<file path="config.mk">
export PLATFORM = ihp-sg13g2
export DESIGN_NAME = mem_lsu
export DESIGN_NICKNAME = d
export VERILOG_FILES = /design/src/rtl/mem_lsu_pkg.sv /design/src/rtl/mem_lsu_align.sv /design/src/rtl/mem_lsu.sv
export SDC_FILE = /design/constraint.sdc
export NUM_CORES = 1
export LEC_CHECK = 0
export BUFFER_PORTS_ARGS = -buffer_cell sg13g2_buf_2
export CAP_MARGIN = 15
export CORE_ASPECT_RATIO = 0.9
export CORE_MARGIN = 18
export CORE_UTILIZATION = 55
export CTS_CLUSTER_DIAMETER = 100
export DETAILED_ROUTE_END_ITERATION = 12
export PLACE_DENSITY = 0.86
export SKIP_LAST_GASP = 1
export SYNTH_ARGS = -nofsm -noshare
export SYNTH_HDL_FRONTEND = slang
export SYNTH_HIERARCHICAL = 1
export SYNTH_SLANG_ARGS = --single-unit
</file>
<file path="constraint.sdc">
create_clock -name clk -period 3.9 [get_ports clk]
set_input_delay 0.585 -clock clk [delete_from_list [all_inputs] [get_ports clk]]
set_output_delay 0.585 -clock clk [all_outputs]
set_load 0.1 [all_outputs]
</file>
<file path="src/rtl/mem_lsu_pkg.sv">
// mem_lsu_pkg: memory op codes, FSM states and access-size decode shared by the control unit and the LSU.
package mem_lsu_pkg;
   localparam logic [2:0] LD_B  = 3'b000;
   localparam logic [2:0] LD_H  = 3'b001;
   localparam logic [2:0] LD_W  = 3'b010;
   localparam logic [2:0] LD_BU = 3'b011;
   localparam logic [2:0] LD_HU = 3'b100;
   localparam logic [1:0] ST_B  = 2'b00;
   localparam logic [1:0] ST_H  = 2'b01;
   localparam logic [1:0] ST_W  = 2'b10;

   typedef enum logic [2:0] {S_IDLE, S_ACC0, S_ACC1, S_RESP, S_ERR} state_t;

   // Size in bytes; 0 marks a reserved code.
   function automatic logic [2:0] op_size(input logic we, input logic [2:0] ld, input logic [1:0] st);
      if (we)
         return (st == ST_B) ? 3'd1 : (st == ST_H) ? 3'd2 : (st == ST_W) ? 3'd4 : 3'd0;
      return (ld == LD_B || ld == LD_BU) ? 3'd1 :
             (ld == LD_H || ld == LD_HU) ? 3'd2 :
             (ld == LD_W) ? 3'd4 : 3'd0;
   endfunction
endpackage

</file>
<file path="src/rtl/mem_lsu_align.sv">
// lsu_align: byte-enable generation, store lane steering and load extraction/extension.
// MISALIGN_SPLIT_EN adds the second-beat outputs; otherwise spilling or odd halfword accesses flag an error.
module lsu_align
   import mem_lsu_pkg::*;
(
`ifdef MISALIGN_SPLIT_EN
   input  logic [31:0] i_rdata1,
   output logic [3:0]  o_be1,
   output logic [31:0] o_wdata1,
   output logic        o_spill,
`endif
   input  logic        i_we,
   input  logic [2:0]  i_load,
   input  logic [1:0]  i_store,
   input  logic [1:0]  i_off,
   input  logic [31:0] i_wdata,
   input  logic [31:0] i_rdata0,
   output logic [3:0]  o_be0,
   output logic [31:0] o_wdata0,
   output logic [31:0] o_rdata,
   output logic        o_err
);
   logic [2:0]  w_size;
   logic [7:0]  w_be;
   logic [31:0] w_rb;

   assign w_size = op_size(i_we, i_load, i_store);
   // Upper nibble of the shifted mask is exactly the beat-1 byte enables.
   assign w_be   = ((8'd1 << w_size) - 8'd1) << i_off;

`ifdef MISALIGN_SPLIT_EN
   assign {o_wdata1, o_wdata0} = {32'd0, i_wdata} << {i_off, 3'b000};
   assign {o_be1, o_be0}       = w_be;
   assign w_rb    = 32'({i_rdata1, i_rdata0} >> {i_off, 3'b000});
   assign o_spill = |w_be[7:4];
   assign o_err   = w_size == 3'd0;
`else
   assign o_wdata0 = i_wdata << {i_off, 3'b000};
   assign o_be0    = w_be[3:0];
   assign w_rb     = i_rdata0 >> {i_off, 3'b000};
   assign o_err    = w_size == 3'd0 || |w_be[7:4] || (w_size == 3'd2 && i_off[0]);
`endif

   assign o_rdata = i_we ? 32'd0 :
                    (i_load == LD_B)  ? {{24{w_rb[7]}}, w_rb[7:0]} :
                    (i_load == LD_H)  ? {{16{w_rb[15]}}, w_rb[15:0]} :
                    (i_load == LD_BU) ? {24'd0, w_rb[7:0]} :
                    (i_load == LD_HU) ? {16'd0, w_rb[15:0]} : w_rb;
endmodule

</file>
<file path="src/rtl/mem_lsu.sv">
// mem_lsu: load/store unit turning core memory ops into req/ack bus beats and extended load results.
// MISALIGN_SPLIT_EN enables two-beat execution of accesses that cross a word boundary.
module mem_lsu
   import mem_lsu_pkg::*;
#(
   parameter int ADDR_W = 32,
   parameter int DATA_W = 32
) (
   input  logic              clk,
   input  logic              rst_n,
   input  logic              req_valid,
   output logic              req_ready,
   input  logic              mem_write,
   input  logic [2:0]        load,
   input  logic [1:0]        store,
   input  logic [ADDR_W-1:0] addr,
   input  logic [DATA_W-1:0] wdata,
   output logic              resp_valid,
   output logic [DATA_W-1:0] resp_rdata,
   output logic              resp_err,
   output logic              stall,
   output logic              bus_req,
   output logic              bus_we,
   output logic [ADDR_W-1:0] bus_addr,
   output logic [3:0]        bus_be,
   output logic [DATA_W-1:0] bus_wdata,
   input  logic              bus_ack,
   input  logic [DATA_W-1:0] bus_rdata
);
   state_t            r_state;
   logic              r_we, r_ready, r_stall, r_resp_valid, r_resp_err, r_bus_req, r_bus_we;
   logic [2:0]        r_load;
   logic [1:0]        r_store, r_off;
   logic [DATA_W-1:0] r_wdata, r_resp_rdata, r_bus_wdata;
   logic [ADDR_W-1:0] r_bus_addr;
   logic [3:0]        r_bus_be;
   logic              w_idle, w_we, w_err;
   logic [2:0]        w_load;
   logic [1:0]        w_store, w_off;
   logic [DATA_W-1:0] w_wdata, w_wdata0, w_rdata, w_rdata0;
   logic [3:0]        w_be0;
`ifdef MISALIGN_SPLIT_EN
   logic [DATA_W-1:0] r_rdata0, w_wdata1;
   logic [3:0]        w_be1;
   logic              w_spill;
`endif

   // In IDLE the aligner looks at the incoming op so beat 0 can be registered at accept.
   assign w_idle  = r_state == S_IDLE;
   assign w_we    = w_idle ? mem_write : r_we;
   assign w_load  = w_idle ? load : r_load;
   assign w_store = w_idle ? store : r_store;
   assign w_off   = w_idle ? addr[1:0] : r_off;
   assign w_wdata = w_idle ? wdata : r_wdata;
`ifdef MISALIGN_SPLIT_EN
   assign w_rdata0 = (r_state == S_ACC1) ? r_rdata0 : bus_rdata;
`else
   assign w_rdata0 = bus_rdata;
`endif

   lsu_align u_align (
`ifdef MISALIGN_SPLIT_EN
      .i_rdata1 (bus_rdata),
      .o_be1    (w_be1),
      .o_wdata1 (w_wdata1),
      .o_spill  (w_spill),
`endif
      .i_we     (w_we),
      .i_load   (w_load),
      .i_store  (w_store),
      .i_off    (w_off),
      .i_wdata  (w_wdata),
      .i_rdata0 (w_rdata0),
      .o_be0    (w_be0),
      .o_wdata0 (w_wdata0),
      .o_rdata  (w_rdata),
      .o_err    (w_err)
   );

   always_ff @(posedge clk or negedge rst_n) begin
      if (!rst_n) begin
         r_state      <= S_IDLE;
         r_we         <= 1'b0;
         r_load       <= '0;
         r_store      <= '0;
         r_off        <= '0;
         r_wdata      <= '0;
         r_ready      <= 1'b1;
         r_stall      <= 1'b0;
         r_resp_valid <= 1'b0;
         r_resp_err   <= 1'b0;
         r_resp_rdata <= '0;
         r_bus_req    <= 1'b0;
         r_bus_we     <= 1'b0;
         r_bus_addr   <= '0;
         r_bus_be     <= '0;
         r_bus_wdata  <= '0;
`ifdef MISALIGN_SPLIT_EN
         r_rdata0     <= '0;
`endif
      end else begin
         case (r_state)
            S_IDLE: if (req_valid) begin
               r_we    <= mem_write;
               r_load  <= load;
               r_store <= store;
               r_off   <= addr[1:0];
               r_wdata <= wdata;
               r_ready <= 1'b0;
               r_stall <= 1'b1;
               if (w_err) begin
                  r_state      <= S_ERR;
                  r_resp_valid <= 1'b1;
                  r_resp_err   <= 1'b1;
               end else begin
                  r_state     <= S_ACC0;
                  r_bus_req   <= 1'b1;
                  r_bus_we    <= mem_write;
                  r_bus_addr  <= {addr[ADDR_W-1:2], 2'b00};
                  r_bus_be    <= w_be0;
                  r_bus_wdata <= w_wdata0;
               end
            end
            S_ACC0: if (r_bus_req && bus_ack) begin
               r_bus_req <= 1'b0;
`ifdef MISALIGN_SPLIT_EN
               if (w_spill) begin
                  r_state     <= S_ACC1;
                  r_rdata0    <= bus_rdata;
                  r_bus_addr  <= r_bus_addr + ADDR_W'(4);
                  r_bus_be    <= w_be1;
                  r_bus_wdata <= w_wdata1;
               end else
`endif
               begin
                  r_state      <= S_RESP;
                  r_resp_valid <= 1'b1;
                  r_resp_rdata <= w_rdata;
               end
            end
`ifdef MISALIGN_SPLIT_EN
            // Beat 1 starts with req low for one cycle so beats never run back to back.
            S_ACC1: if (!r_bus_req) r_bus_req <= 1'b1;
            else if (bus_ack) begin
               r_bus_req    <= 1'b0;
               r_state      <= S_RESP;
               r_resp_valid <= 1'b1;
               r_resp_rdata <= w_rdata;
            end
`endif
            S_RESP, S_ERR: begin
               r_state      <= S_IDLE;
               r_ready      <= 1'b1;
               r_stall      <= 1'b0;
               r_resp_valid <= 1'b0;
               r_resp_err   <= 1'b0;
               r_resp_rdata <= '0;
            end
            default: r_state <= S_IDLE;
         endcase
      end
   end

   assign req_ready  = r_ready;
   assign stall      = r_stall;
   assign resp_valid = r_resp_valid;
   assign resp_err   = r_resp_err;
   assign resp_rdata = r_resp_rdata;
   assign bus_req    = r_bus_req;
   assign bus_we     = r_bus_we;
   assign bus_addr   = r_bus_addr;
   assign bus_be     = r_bus_be;
   assign bus_wdata  = r_bus_wdata;
endmodule
</file>
==> results of run 1 <==
-- worst max-delay path: stages, from the launching register on --
cell,delay (ps)
dfrbpq_1,240
nor3_2,260
buf_1,250
mux2_1,310
xnor2_1,140
o21ai_1,110
a21oi_1,110
o21ai_1,250
nor2b_1,110
nand2_2,130
buf_2,140
buf_1,200
buf_1,260
mux2_1,210
-- final cells by class --
cell class                      count  area [µm²]
Tie cell                            2        14.5
Clock buffer                       49        1500
Clock inverter                     13        70.8
Timing Repair Buffer              299        2550
Sequential cell                   147        7200
Multi-Input combinational cell    467        6050
Fill cell                        1158        8010
Inverter                           38         209
-- cells by family (layout without fill, tap and decap cells) --
| group | count (synthesis) | in the layout |
|---|---|---|
| multiplexers | 179 | 179 |
| AND/OR/NAND/NOR | 170 | 170 |
| flip-flops | 147 | 147 |
| AO/OA/AOI/OAI | 116 | 116 |
| buffers and inverters | 98 | 399 |
| XOR/XNOR | 2 | 2 |
| other | 1 | 2 |
-- layout by cell type, fill, tap and decap left out, types with 2 or more instances in the layout --
master	instances
a21o_1	33
nor3_1	42
mux2_1	178
nor2_1	24
buf_1	89
dfrbpq_1	147
nand2_2	3
a21oi_2	11
o21ai_1	32
or2_1	3
nand2_1	37
tielo	2
buf_8	33
or4_1	2
a21oi_1	29
nand3b_1	5
and2_1	20
inv_1	50
a221oi_1	3
buf_2	210
nand3_1	18
nand2b_1	6
a22oi_1	8
nor2b_1	5
buf_16	16
-- state kept, by name, summed over array words and instances (netlist names), 2 cells and up --
name        flops
bus_addr       30
resp_rdata     32
r_store         2
r_state         3
r_wdata        32
bus_be          4
r_load          3
bus_wdata      32
r_off           2
-- worst max path at each step --
stage | start | endpoint | slack, ps | cells past startpoint
finish | r_state[0]$_DFFE_PN0P_ | bus_wdata[27]$_DFFE_PN0P_ | 1060 | 13
global placement | r_state[0]$_DFFE_PN0P_ | bus_wdata[29]$_DFFE_PN0P_ | 1260 | 13
global route | r_state[0]$_DFFE_PN0P_ | bus_wdata[17]$_DFFE_PN0P_ | 890 | 13
floorplan | r_state[0]$_DFFE_PN0P_ | bus_wdata[12]$_DFFE_PN0P_ | 1930 | 16
detailed placement | r_state[0]$_DFFE_PN0P_ | bus_addr[24]$_DFFE_PN0P_ | 1120 | 13
CTS | r_state[0]$_DFFE_PN0P_ | bus_wdata[27]$_DFFE_PN0P_ | 1120 | 13
-- through the flow --
step / power [mW] / std cells / hold slack, ps
after global routing: 9.94 / 1015 / 320
after floorplan: 6.99 / 714 / 276
after detailed placement: 7.73 / 953 / 294
final: 9.55 / 1015 / 306
after global placement: 7.65 / 953 / 287
after CTS: 9.54 / 1015 / 309
-- power by group through the flow --
stage               Combinational, mW  Sequential (mW)  Clock [mW]
floorplan                        2.36             4.63           0
global placement                 4.42             3.23           0
finish                           4.55             3.23        1.76
global route                     4.82             3.28        1.84
detailed placement               4.49             3.24           0
CTS                              4.54             3.23        1.77
-- routing by layer --
layer   part of all wire [%]  track usage, %
Metal4                   2.2          0.0793
Metal3                    46            17.5
Metal2                    52            25.6
Metal5                     0               0
==> summary by stage, run 1 <==
Floorplanning
The total core area is 0.0256 mm². The count of inserted tapcells is 0. In this run the vertical extent of the chip is 189 µm. For this configuration, the core starts out at a cell density of 55.8%.

The row count is 40. The floorplan die width is around 210 µm. The die covers 0.0389 mm². The number of I/O pins is ~210.

Drt
The remaining routing DRC violations is 0. The average wire per cell in the routed design is 31.0 µm. The first routing iteration left between 300 and 400 violations.

For this block, the routed nets add up to around 31,000 µm of wire. For this run, the detailed router's first-pass iteration total came to 5. After detailed routing, the wire length on Metal2 is roughly 16,000 µm. After detailed routing, the number of vias per cell comes to 6.26. The count of nets left with antenna violations once routing finished came out at 0.

Detailed routing placed a total of 14,400 µm of wire on Metal3. The detailed-route via count is between 6,000 and 7,000. Summed over all nets, wire length on Metal4 after detailed routing comes to 682 µm.

Logic synthesis
The number of synthesized register bits is 147. The synthesized instance count is 713. The synthesized netlist contains 35 unique library cells. The count of yosys warnings during synthesis is 4. Summing the sequential cell areas from Yosys gives 50.4% of the chip area. The synthesized netlist devotes 8.84% of its cell area to compound gates.

The library cell with the highest instance count after synthesis is mux2_1. Of the total synthesized cell area, the portion taken by AND, OR, NAND and NOR gates is 10.5%. By count the netlist is led by 178 x mux2_1, 147 x dfrbpq_1, 42 x nor3_1. In this run the biggest area consumer among cell types represents about half of the synthesized area. The synthesized netlist occupies a cell area of 0.0143 mm².

The cell type with the highest aggregate area in the netlist is dfrbpq_1. In the synthesized netlist the dominant register cell turns out to be dfrbpq_1. By area, the combinational part of the netlist is dominated by multiplexers. After Yosys synthesis, XOR and XNOR cells account for 0.203% of the synthesized area.

The share of cell area taken by muxes after synthesis is between 20% and 30%. Dividing the synthesized area by the synthesized cell count gives between 20 and 25 µm². Yosys attributes the largest share of cell area to dfrbpq_1 50%, mux2_1 23%, a21o_1 2.9%.

Cells and area
The antenna diode count is 0. The total non-filler cell area in the finished layout is approximately 0.018 mm². The signed area change from the synthesized netlist to the final layout is 23.2%. The fraction of layout instances using a drive strength above 1 is 27.4%. Once layout is complete, the utilization of the core stands at 68.7%. The net total in the final layout is 1,110.

Placement
The worst slack after detailed placement is ~1100 ps. The congestion estimate from routability-driven global placement came to 0.540. The area after detailed placement is 0.0160 mm². The port buffer count is between 200 and 250. The half-perimeter wire length after placement is 24,600 µm.

Power and ir drop
The clock network accounts for 18.5% of the total power. In this run, the combinational gates consume 47.7% of the power. Dividing total power by cell area gives a power density of 542 mW/mm². Net switching is 39.7% of the power. Across the VDD grid, the largest voltage drop is roughly 5.6 mV. Internal power comes to 5.76 mW.

In this run, flip-flops and latches consume 33.8% of the power. The total leakage power is 646 nW. The switching power total is 3.79 mW.

Timing
Setup repair after global routing left no endpoint under its margin. In the finished design, the share of the clock period the worst path needs comes to 72.7%. For the final database, setup skew stands at 6.26 ps. Based on the critical path, the design can be clocked at up to approximately 350 MHz.

After layout, the worst setup slack is roughly 1100 ps. Measured against its own limit, the worst slew margin works out to 82.2%. The max-slew violation count was 0. The final setup violation count is 0. The number of max-fanout violations in the final report is 1. The transition time of the tightest slew-check pin is 446 ps. Summed over all failing endpoints, the final setup total negative slack is 0 ps. The final hold violation count came to 0.

The worst path in the final design needs a cycle of 2840 ps, including I/O delays and setup.

Clock tree
After clock tree synthesis, the clock-pin slew on the worst setup and hold paths is roughly 30 ps. The largest buffer count on any clock path is 3. The number of instances resized during post-cts repair is 0. The clock reaches the later pin of the worst-skew pair after around 370 ps. Post-CTS timing repair inserted 0 buffers for setup. For this design, the sink count on the clock tree is 147. The tree is rooted in a buf_8. The number of hold buffers added after CTS was 0. In this run, CTS created clock tree buffers numbering a little under 50. The deepest level of the CTS H-tree is 5. The clock tree from TritonCTS is built.

Critical path
The startpoint class of the critical path is a flop. In this run the critical register-to-register path is captured at bus_wdata[27]$_DFFE_PN0P_. The worst register-to-register path has a setup slack of around 1100 ps. Measured in cells, the most critical reg-to-reg path has a length of 13. The arrival time reported for the critical path endpoint is 3080 ps. STA classifies the critical path endpoint as a flop. The startpoint of the worst register-to-register path is r_state[0]$_DFFE_PN0P_. The data required time of the worst path is roughly 4100 ps. In this run the worst path has a maximum fanout of 8. The class of the most critical setup path is flop to flop.

Global route
The global-route wire length before repair is approximately 47,000 µm. The total overflow left after global routing is 0. Global routing used about a tenth of the available tracks across all layers.

The pin count of the biggest net entering global routing is 17. The initial antenna violation count is 0. The via count of the first global-routing pass is 6,650.

Min path
The worst hold path stage count is 1. The path class of the lowest-slack min-delay path is flop to flop. The worst hold path endpoint is r_state[0]$_DFFE_PN0P_. The startpoint identified for the worst hold timing path is r_state[1]$_DFFE_PN0P_.

Outcome
The run finished, with violations left. The final reports fail on fanout limit.

Run
The total of max-cap violations is 0.
(Power assumes the default switching activity.)
==> inputs of run 2 (changes only) <==
--- a/config.mk
+++ b/config.mk
@@ -5,14 +5,15 @@
 export SDC_FILE = /design/constraint.sdc
 export NUM_CORES = 1
 export LEC_CHECK = 0
+export ABC_AREA = 1
 export BUFFER_PORTS_ARGS = -buffer_cell sg13g2_buf_2
 export CAP_MARGIN = 15
 export CORE_ASPECT_RATIO = 0.9
 export CORE_MARGIN = 18
-export CORE_UTILIZATION = 55
+export CORE_UTILIZATION = 50
 export CTS_CLUSTER_DIAMETER = 100
 export DETAILED_ROUTE_END_ITERATION = 12
-export PLACE_DENSITY = 0.86
+export PLACE_DENSITY = 0.82
 export SKIP_LAST_GASP = 1
 export SYNTH_ARGS = -nofsm -noshare
 export SYNTH_HDL_FRONTEND = slang
==> constraint.sdc (replaced) <==
create_clock -name clk -period 2.3 [get_ports clk]
set_input_delay 0.345 -clock clk [delete_from_list [all_inputs] [get_ports clk]]
set_output_delay 0.345 -clock clk [all_outputs]
set_load 0.1 [all_outputs]
==> run 2 against run 1 <==
Compared with the run above:
- the run still ends with fanout limit unresolved
- worst hold slack worse by 160 ps
- wire length up 7.7%
- setup slack worse by 910 ps
- register-to-register slack got worse by 910 ps
- clock power grew 70%
- non-clock buffer count is 59 higher
- synthesized cell count up 49%
- largest power group is now registers
- highest routed layer unchanged
==> summary by stage, run 2 <==
Outcome
Result of the run: finished, violations left (unchanged). Violations in the final reports: fanout limit (unchanged).

Drt
The total detailed-routing wirelength is 33,900 µm (was 31,500 µm). The remaining number of nets flagged by the antenna check after routing came to 0 (unchanged). The detailed-route via count came to 7,884 (was 6,354). The number of optimization iterations in the first detailed-route pass was 4 (was 5). The total length of routed Metal4 wires was 759 µm (was 682 µm). The sum of routed wire segments on Metal2 is 17,500 µm (was 16,400 µm).

The average wire per cell in the routed design is 24.1 µm (was 31.0 µm). The remaining routing DRC violations was 0 (unchanged). The number of vias per cell after detailed routing was 5.61 (was 6.26). The initial detailed-routing violation count is 406 (was 333). The Metal3 wirelength from detailed routing is 15,600 µm (was 14,400 µm).

Floorplanning
The floorplan die width was 216 µm (was 206 µm). The initial core utilization is 51.3% (was 55.8%). The row count is 42 (was 40). The die area is 0.0430 mm² (was 0.0389 mm²). The number of I/O pins came to 212 (unchanged). The die outline height is 198 µm (was 189 µm).

The count of inserted tapcells was 0 (unchanged). The total core area was 0.0286 mm² (was 0.0256 mm²).

Logic synthesis
Cell types with the largest area share after synthesis: dfrbpq_1 49%, o21ai_1 11%, nand2_1 10% (was dfrbpq_1 50%, mux2_1 23%, a21o_1 2.9%). The library cell with the highest instance count after synthesis is nand2_1 (was mux2_1). The part of the Yosys area used for sequential elements is 49.1% (was 50.4%).

The cell type with the highest aggregate area in the netlist is dfrbpq_1 (unchanged). The count of yosys warnings during synthesis is 4 (unchanged). The summed instance area of the synthesized netlist was 0.0147 mm² (was 0.0143 mm²). The mean post-synth cell area is 13.8 µm² (was 20.0 µm²). Top cells by instance count after synthesis: 212 x nand2_1, 174 x o21ai_1, 147 x dfrbpq_1 (was 178 x mux2_1, 147 x dfrbpq_1, 42 x nor3_1). The synthesized instance count is 1,060 (was 713). The top cell type's share of synthesized area is 49.1% (was 50.4%). The post-synthesis cell type count is 25 (was 35).

The number of synthesized register bits was 147 (unchanged). The leading register cell type out of synthesis was dfrbpq_1 (unchanged).

Global route
The initial antenna violation count came to 0 (unchanged). The global-route wire length before repair is 52,600 µm (was 47,200 µm). The pin count of the biggest net entering global routing came to 17 (unchanged).

The leftover overflow at the end of global routing is 0 (unchanged). The aggregate global-route resource usage is 10.4% (was 10.6%). The via count of the first global-routing pass was 8,006 (was 6,650).

Cells and area
The total non-filler cell area in the finished layout is 0.0186 mm² (was 0.0176 mm²). The fraction of layout instances using a drive strength above 1 came to 20.8% (was 27.4%). The post-route non-filler standard cell count is 1,405 (was 1,015). The signed area change from the synthesized netlist to the final layout is 26.7% (was 23.2%). The net total in the final layout came to 1,500 (was 1,110). The antenna diode count is 0 (unchanged). Most frequent cells in the layout: 222 x buf_2, 209 x nand2_1, 174 x o21ai_1 (was 210 x buf_2, 178 x mux2_1, 147 x dfrbpq_1). The leading cell type in the layout, fill and taps excluded is buf_2 (unchanged).

Clock tree
The master cell of the clock root buffer is buf_8 (unchanged). The largest buffer count on any clock path is 3 (unchanged). The clock transition time at the flip-flop clock pins of the worst setup and hold paths is 30 ps (about the same). The clock tree from TritonCTS is built (unchanged). The later-pin clock latency in the skew report is 370 ps (about the same). The deepest level of the CTS H-tree was 5 (unchanged). The TritonCTS buffer count is 49 (unchanged). The total clock sinks is 147 (unchanged).

The number of buffers inserted for hold repair after clock tree synthesis is 0 (unchanged).

Critical path
The startpoint class of the critical path is a flop (unchanged). The master of the slowest instance on the critical path is dfrbpq_1 (was mux2_1). Worst path cell trace: nor2_2 > nand2_2 > buf_4 > buf_1 > o21ai_1 > inv_1 > nand2_1 > nand3_1 > nor2_2 > nor2_2 > nand2_1 > inv_1 > nor2_1 > nand2_1 > inv_1 > nand2_2 > buf_8 > buf_2 > buf_1 > o21ai_1 (was nor3_2 > buf_1 > mux2_1 > xnor2_1 > o21ai_1 > a21oi_1 > o21ai_1 > nor2b_1 > nand2_2 > buf_2 > buf_1 > buf_1 > mux2_1).

The class of the most critical setup path is flop to flop (unchanged). The setup slack of the worst register-to-register path is 160 ps (was 1060 ps). The kind of end point of the critical path is a flop (unchanged). The data required time of the worst path is 2530 ps (was 4140 ps). The startpoint of the worst register-to-register path is r_state[1]$_DFFE_PN0P_ (was r_state[0]$_DFFE_PN0P_). The cell depth of the worst flop-to-flop path is 20 (was 13). The worst flop-to-flop path endpoint is bus_wdata[4]$_DFFE_PN0P_ (was bus_wdata[27]$_DFFE_PN0P_). The source of the critical timing path is r_state[1]$_DFFE_PN0P_ (was r_state[0]$_DFFE_PN0P_). The maximum fanout along the worst path is 8 (unchanged). The arrival time reported for the critical path endpoint is 2370 ps (was 3080 ps). The maximum cell stage delay along the critical path is 190 ps (was 310 ps).

Placement
The area after detailed placement was 0.0168 mm² (was 0.0160 mm²). The cell total after placement is 1,330 (was 953). The port buffer count came to 209 (unchanged). The last weighted congestion value of the routability-driven placer is 0.563 (was 0.540). The half-perimeter wire length after placement is 27,200 µm (was 24,600 µm).

Power and ir drop
The total leakage power is 748 nW (was 646 nW). The worst vdd rail ir drop is 4.74 mV (was 5.57 mV). The power per cell area was 378 mW/mm² (was 542 mW/mm²).

Timing
The final critical-path required period came to 2140 ps (was 2840 ps). The worst max-slew margin expressed relative to the limit came to 88.4% (was 82.2%). The final hold violation count is 0 (unchanged). The number of max-fanout violations in the final report is 1 (unchanged).

The final cycle utilization of the critical path is 93.3% (was 72.7%). The final sum of negative setup slack is 0 ps (unchanged). The timing-limited maximum frequency came to 466 MHz (was 352 MHz). The transition time of the tightest slew-check pin came to 290 ps (was 446 ps). The final setup violation count is 0 (unchanged).

The max-slew violation count was 0 (unchanged). The final setup skew came to 6.52 ps (was 6.26 ps).

Min path
The worst hold path stage count was 3 (was 1). The path class of the lowest-slack min-delay path is input pin to flop (was flop to flop). The beginning of the worst hold path is addr[16] (was r_state[1]$_DFFE_PN0P_).

The worst hold path endpoint is bus_addr[16]$_DFFE_PN0P_ (was r_state[0]$_DFFE_PN0P_).

Run
The total of max-cap violations came to 0 (unchanged).
run 2: cell count changes after synthesis, moves of 20 or more:
cell | previous run | this run
nand3_1 | 18 | 51
o21ai_1 | 32 | 174
mux2_1 | 178 | 7
and2_1 | 20 | 0
nand2b_1 | 6 | 32
a21oi_1 | 29 | 78
a21o_1 | 33 | 9
nor2_1 | 24 | 99
inv_1 | 37 | 130
nand2_1 | 37 | 212
nor3_1 | 42 | 3
buf_1 | 18 | 38
run 2: layer usage:
metal   vias to the layer above  share of wire, %  track usage (%)
Metal5                        -                 0                0
Metal4                        0               2.2                0
Metal3                      142                46             17.3
Metal2                     3557                52             25.2
Metal1                     4185                 -                -
run 2: cell families (layout without fill, tap and decap cells):
kind of cell	Yosys count	in the layout	synth area share, %
compound gates	274	274	17.4
other cells	1	2	0.0495
buf+inv	208	552	10.2
mux	7	7	0.867
flops	147	147	49.1
simple gates	423	423	22.4
run 2: area by class of cell:
class | count | area, µm²
Clock inverter | 13 | 70.8
Fill cell | 1482 | 10000
Sequential cell | 147 | 7200
Multi-Input combinational cell | 704 | 5980
Clock buffer | 49 | 1500
Inverter | 132 | 733
Tie cell | 2 | 14.5
Timing Repair Buffer | 358 | 3060
run 2: report_power, final:
| part | internal [mW] | switching, mW | total (mW) |
|---|---|---|---|
| Clock | 2.08 | 0.917 | 2.99 |
| Sequential | 3.49 | 0.0143 | 3.51 |
| Combinational | 0.202 | 0.318 | 0.519 |
run 2: timing repair:
action	4_1_cts	5_1_grt
endpoints found under the setup margin	5	66
pin swaps	0	5
gates resized for setup	1	19
hold endpoints to repair	0	0
setup buffers	0	13
run 2: worst max-delay path by stage:
stage | end | cells after the start
floorplan | bus_addr[16]$_DFFE_PN0P_ | 17
global placement | bus_addr[24]$_DFFE_PN0P_ | 19
detailed placement | bus_addr[26]$_DFFE_PN0P_ | 19
CTS | bus_addr[26]$_DFFE_PN0P_ | 19
global route | bus_wdata[4]$_DFFE_PN0P_ | 21
finish | bus_wdata[4]$_DFFE_PN0P_ | 20
run 2: critical path, delay by kind of cell (launching register included):
kind	cells	cell delay, ps
buffers and inverters	8	710
and+or+nand+nor	10	820
AOI/OAI and AO/OA	2	290
DFF	1	190
run 2: stage by stage:
stage / utilization, % / hold WS (ps) / total power [mW] / setup WS [ps]
final: 65.0 / 150 / 7.02 / 155
after global routing: 65.0 / 117 / 7.21 / -53.0
after CTS: 64.4 / 119 / 7.02 / 22.1
after detailed placement: 58.9 / 280 / 4.04 / -0.0502
after global placement: 58.9 / 277 / 4.03 / 220
after floorplan: - / 282 / 3.85 / 400
==> inputs of run 3 (changes only) <==
--- a/config.mk
+++ b/config.mk
@@ -10,10 +10,12 @@
 export CAP_MARGIN = 15
 export CORE_ASPECT_RATIO = 0.9
 export CORE_MARGIN = 18
-export CORE_UTILIZATION = 50
+export CORE_UTILIZATION = 55
 export CTS_CLUSTER_DIAMETER = 100
 export DETAILED_ROUTE_END_ITERATION = 12
-export PLACE_DENSITY = 0.82
+export GPL_ROUTABILITY_DRIVEN = 0
+export PLACE_DENSITY = 0.86
+export REMOVE_ABC_BUFFERS = 1
 export SKIP_LAST_GASP = 1
 export SYNTH_ARGS = -nofsm -noshare
 export SYNTH_HDL_FRONTEND = slang
==> constraint.sdc (replaced) <==
create_clock -name clk -period 2.7 [get_ports clk]
set_input_delay 0.405 -clock clk [delete_from_list [all_inputs] [get_ports clk]]
set_output_delay 0.405 -clock clk [all_outputs]
set_load 0.1 [all_outputs]
==> run 3 against run 2 <==
Compared with the run above:
- the flow still finishes with violations (fanout limit)
- maximum frequency down 12%
- die area shrank 7.5%
- cell area decreased by 1.2%
- first-iteration DRC count grew 47%
- combinational power is 18% lower
- register-to-register slack improved by 110 ps
- sequential share of layout area increased by 0.48 points
==> summary by stage, run 3 (same netlist as run 2, synthesis figures left out) <==
Global route
The initial antenna violation count was 0 (unchanged). The pin count of the biggest net entering global routing is 17 (unchanged). The aggregate global-route resource usage was 10.9% (was 10.4%).

The global-route wire length before repair is 50,600 µm (was 52,600 µm). The leftover overflow at the end of global routing is 0 (unchanged). The via count of the first global-routing pass is 7,755 (was 8,006).

Cells and area
Most frequent cells in the layout: 211 x nand2_1, 211 x buf_2, 174 x o21ai_1 (was 222 x buf_2, 209 x nand2_1, 174 x o21ai_1). The signed area change from the synthesized netlist to the final layout is 25.1% (was 26.7%). The register area is 0.00720 mm² (unchanged). The multi-input logic area came to 0.00596 mm² (was 0.00598 mm²). The total of fill cells in the finished design came to 1,243 (was 1,482). The net total in the final layout was 1,480 (was 1,500). The total non-filler cell area in the finished layout is 0.0183 mm² (was 0.0186 mm²). The final standard cell utilization of the core is 70.8% (was 65.0%).

The post-route non-filler standard cell count is 1,385 (was 1,405). The antenna diode count is 0 (unchanged). The fraction of layout instances using a drive strength above 1 was 19.5% (was 20.8%).

Timing
The timing-limited maximum frequency is 411 MHz (was 466 MHz). The transition time of the tightest slew-check pin is 521 ps (was 290 ps). The minimum setup slack in the final design is 265 ps (was 155 ps). The max-slew violation count came to 0 (unchanged).

The number of max-fanout violations in the final report came to 1 (unchanged). The final critical-path required period is 2440 ps (was 2140 ps). The final setup skew is 5.47 ps (was 6.52 ps). The final hold violation count is 0 (unchanged). The final cycle utilization of the critical path is 90.2% (was 93.3%). The final setup violation count is 0 (unchanged). The worst slack on hold paths is 209 ps (was 150 ps).

The worst max-slew margin expressed relative to the limit is 79.2% (was 88.4%). Setup repair after global routing left no endpoint under its margin.

Critical path
The combined buffer and inverter count along the critical path came to 7 (was 8). The kind of end point of the critical path is a flop (unchanged). The source of the critical timing path is r_state[0]$_DFFE_PN0P_ (was r_state[1]$_DFFE_PN0P_).

The top cell family by delay on the critical path is simple AND/OR/NAND/NOR gates (unchanged). The arrival time reported for the critical path endpoint is 2660 ps (was 2370 ps). The cell occurring most often along the worst timing path is nand2_1. The data required time of the worst path is 2930 ps (was 2530 ps).

Worst path cell trace: nor2_2 > nand2_2 > buf_2 > o21ai_1 > buf_1 > nand2_1 > nand3_1 > nor2_1 > nor2_1 > nand2_1 > inv_1 > nor2_1 > nand2_1 > inv_1 > nand2_1 > buf_1 > buf_1 > buf_1 > nand2_1 > o21ai_1 (was nor2_2 > nand2_2 > buf_4 > buf_1 > o21ai_1 > inv_1 > nand2_1 > nand3_1 > nor2_2 > nor2_2 > nand2_1 > inv_1 > nor2_1 > nand2_1 > inv_1 > nand2_2 > buf_8 > buf_2 > buf_1 > o21ai_1). The class of the most critical setup path is flop to flop (unchanged). The startpoint class of the critical path is a flop (unchanged). The master of the slowest instance on the critical path is dfrbpq_1 (unchanged). The maximum fanout along the worst path is 8 (unchanged). The startpoint of the worst register-to-register path is r_state[0]$_DFFE_PN0P_ (was r_state[1]$_DFFE_PN0P_). The maximum cell stage delay along the critical path is 190 ps (about the same).

Min path
The path class of the lowest-slack min-delay path is input pin to flop (unchanged). The beginning of the worst hold path is addr[23] (was addr[16]).

Floorplanning
The total core area is 0.0259 mm² (was 0.0286 mm²). The count of inserted tapcells is 0 (unchanged). The number of I/O pins is 212 (unchanged). The floorplan die width is 208 µm (was 216 µm). The die area was 0.0397 mm² (was 0.0430 mm²). The die outline height is 191 µm (was 198 µm). The initial core utilization came to 56.6% (was 51.3%).

The row count is 40 (was 42).

Clock tree
The TritonCTS buffer count is 49 (unchanged). The number of buffers inserted for hold repair after clock tree synthesis is 0 (unchanged). The later-pin clock latency in the skew report is 370 ps (about the same). The master cell of the clock root buffer is buf_8 (unchanged). The total clock sinks came to 147 (unchanged). The clock tree from TritonCTS is built (unchanged). The deepest level of the CTS H-tree is 5 (unchanged). The clock transition time at the flip-flop clock pins of the worst setup and hold paths was 30 ps (about the same).

The largest buffer count on any clock path came to 3 (unchanged).

Drt
The initial detailed-routing violation count was 597 (was 406). The number of optimization iterations in the first detailed-route pass was 5 (was 4). The total detailed-routing wirelength is 32,700 µm (was 33,900 µm).

The number of vias per cell after detailed routing is 5.71 (was 5.61). The sum of routed wire segments on Metal2 came to 17,300 µm (was 17,500 µm). The total length of routed Metal4 wires is 1180 µm (was 759 µm). The remaining number of nets flagged by the antenna check after routing was 0 (unchanged). The remaining routing DRC violations is 0 (unchanged). The Metal3 wirelength from detailed routing is 14,100 µm (was 15,600 µm). The detailed-route via count came to 7,902 (was 7,884).

The average wire per cell in the routed design is 23.6 µm (was 24.1 µm).

Outcome
Violations in the final reports: fanout limit (unchanged). Result of the run: finished, violations left (unchanged).

Power and ir drop
The power per cell area came to 324 mW/mm² (was 378 mW/mm²). The total leakage power came to 602 nW (was 748 nW). The worst vdd rail ir drop came to 7.62 mV (was 4.74 mV).

Placement
The worst slack after detailed placement is 241 ps (was -0.0502 ps). The port buffer count is 209 (unchanged). The half-perimeter wire length after placement is 25,900 µm (was 27,200 µm). The cell total after placement came to 1,321 (was 1,330). The area after detailed placement is 0.0167 mm² (was 0.0168 mm²).

Run
The total of max-cap violations is 0 (unchanged).
[run 3: cell types whose count changed in the layout (fill, tap and decap cells not counted)]
cell     previous run  this run
nand2_2             6         4
nor2_2              5         2
buf_1             129       126
buf_2             222       211
nand2_1           209       211
buf_4               6         0
nor2_1             96        99
[run 3: area by class of cell]
class	instances	share of cell area (%)
multi-input cells	704	32.5
clock buffers	49	8.20
clock inverters	13	0.386
tie cells	2	0.0792
flip-flops and latches	147	39.3
inverters	132	4.00
repair buffers	338	15.6
[run 3: final timing paths]
path                                              end  slack [ps]  depth (start not counted)
max                         bus_wdata[30]$_DFFE_PN0P_         260                         20
max reg2reg                 bus_wdata[30]$_DFFE_PN0P_         260                         20
min reg2reg                resp_rdata[10]$_DFFE_PN0P_         280                          2
min                          bus_addr[23]$_DFFE_PN0P_         210                          3
max in group asynchronous     r_wdata[10]$_DFFE_PN0P_        1600                          4
min in group asynchronous        resp_err$_DFFE_PN0P_         290                          1
[run 3: routing by layer]
metal | up-vias | track usage (%) | share of wire [%]
Metal1 | 4145 | - | -
Metal2 | 3543 | 27.3 | 53
Metal3 | 209 | 17.1 | 43
Metal4 | 5 | 0.199 | 3.6
Metal5 | - | 0 | 0.13
[run 3: timing repair]
| item | 4_1_cts | 5_1_grt |
|---|---|---|
| gates resized for setup | 0 | 1 |
| setup buffers | 0 | 2 |
| setup endpoints to repair | 0 | 43 |
[run 3: through the flow]
stage               TNS, ps  power (mW)
finish                    0        5.94
CTS                       0        5.95
floorplan           -337600        3.27
global route              0        6.11
global placement          0        3.41
detailed placement        0        3.42
[run 3: where the power goes]
group          total, mW  internal [mW]  switching [mW]
clock network       2.53           1.77           0.759
logic              0.423          0.169           0.254
registers           2.99           2.97          0.0133
total               5.94           4.91            1.03
[run 3: worst reg2reg max path, stage by stage (launching register included)]
cell and delay (ps):
dfrbpq_1 190, nor2_2 120, nand2_2 130, buf_2 150, o21ai_1 200, buf_1 120, nand2_1 70, nand3_1 110
nor2_1 50, nor2_1 100, nand2_1 90, inv_1 60, nor2_1 40, nand2_1 40, inv_1 50, nand2_1 130
buf_1 170, buf_1 150, buf_1 180, nand2_1 80, o21ai_1 60
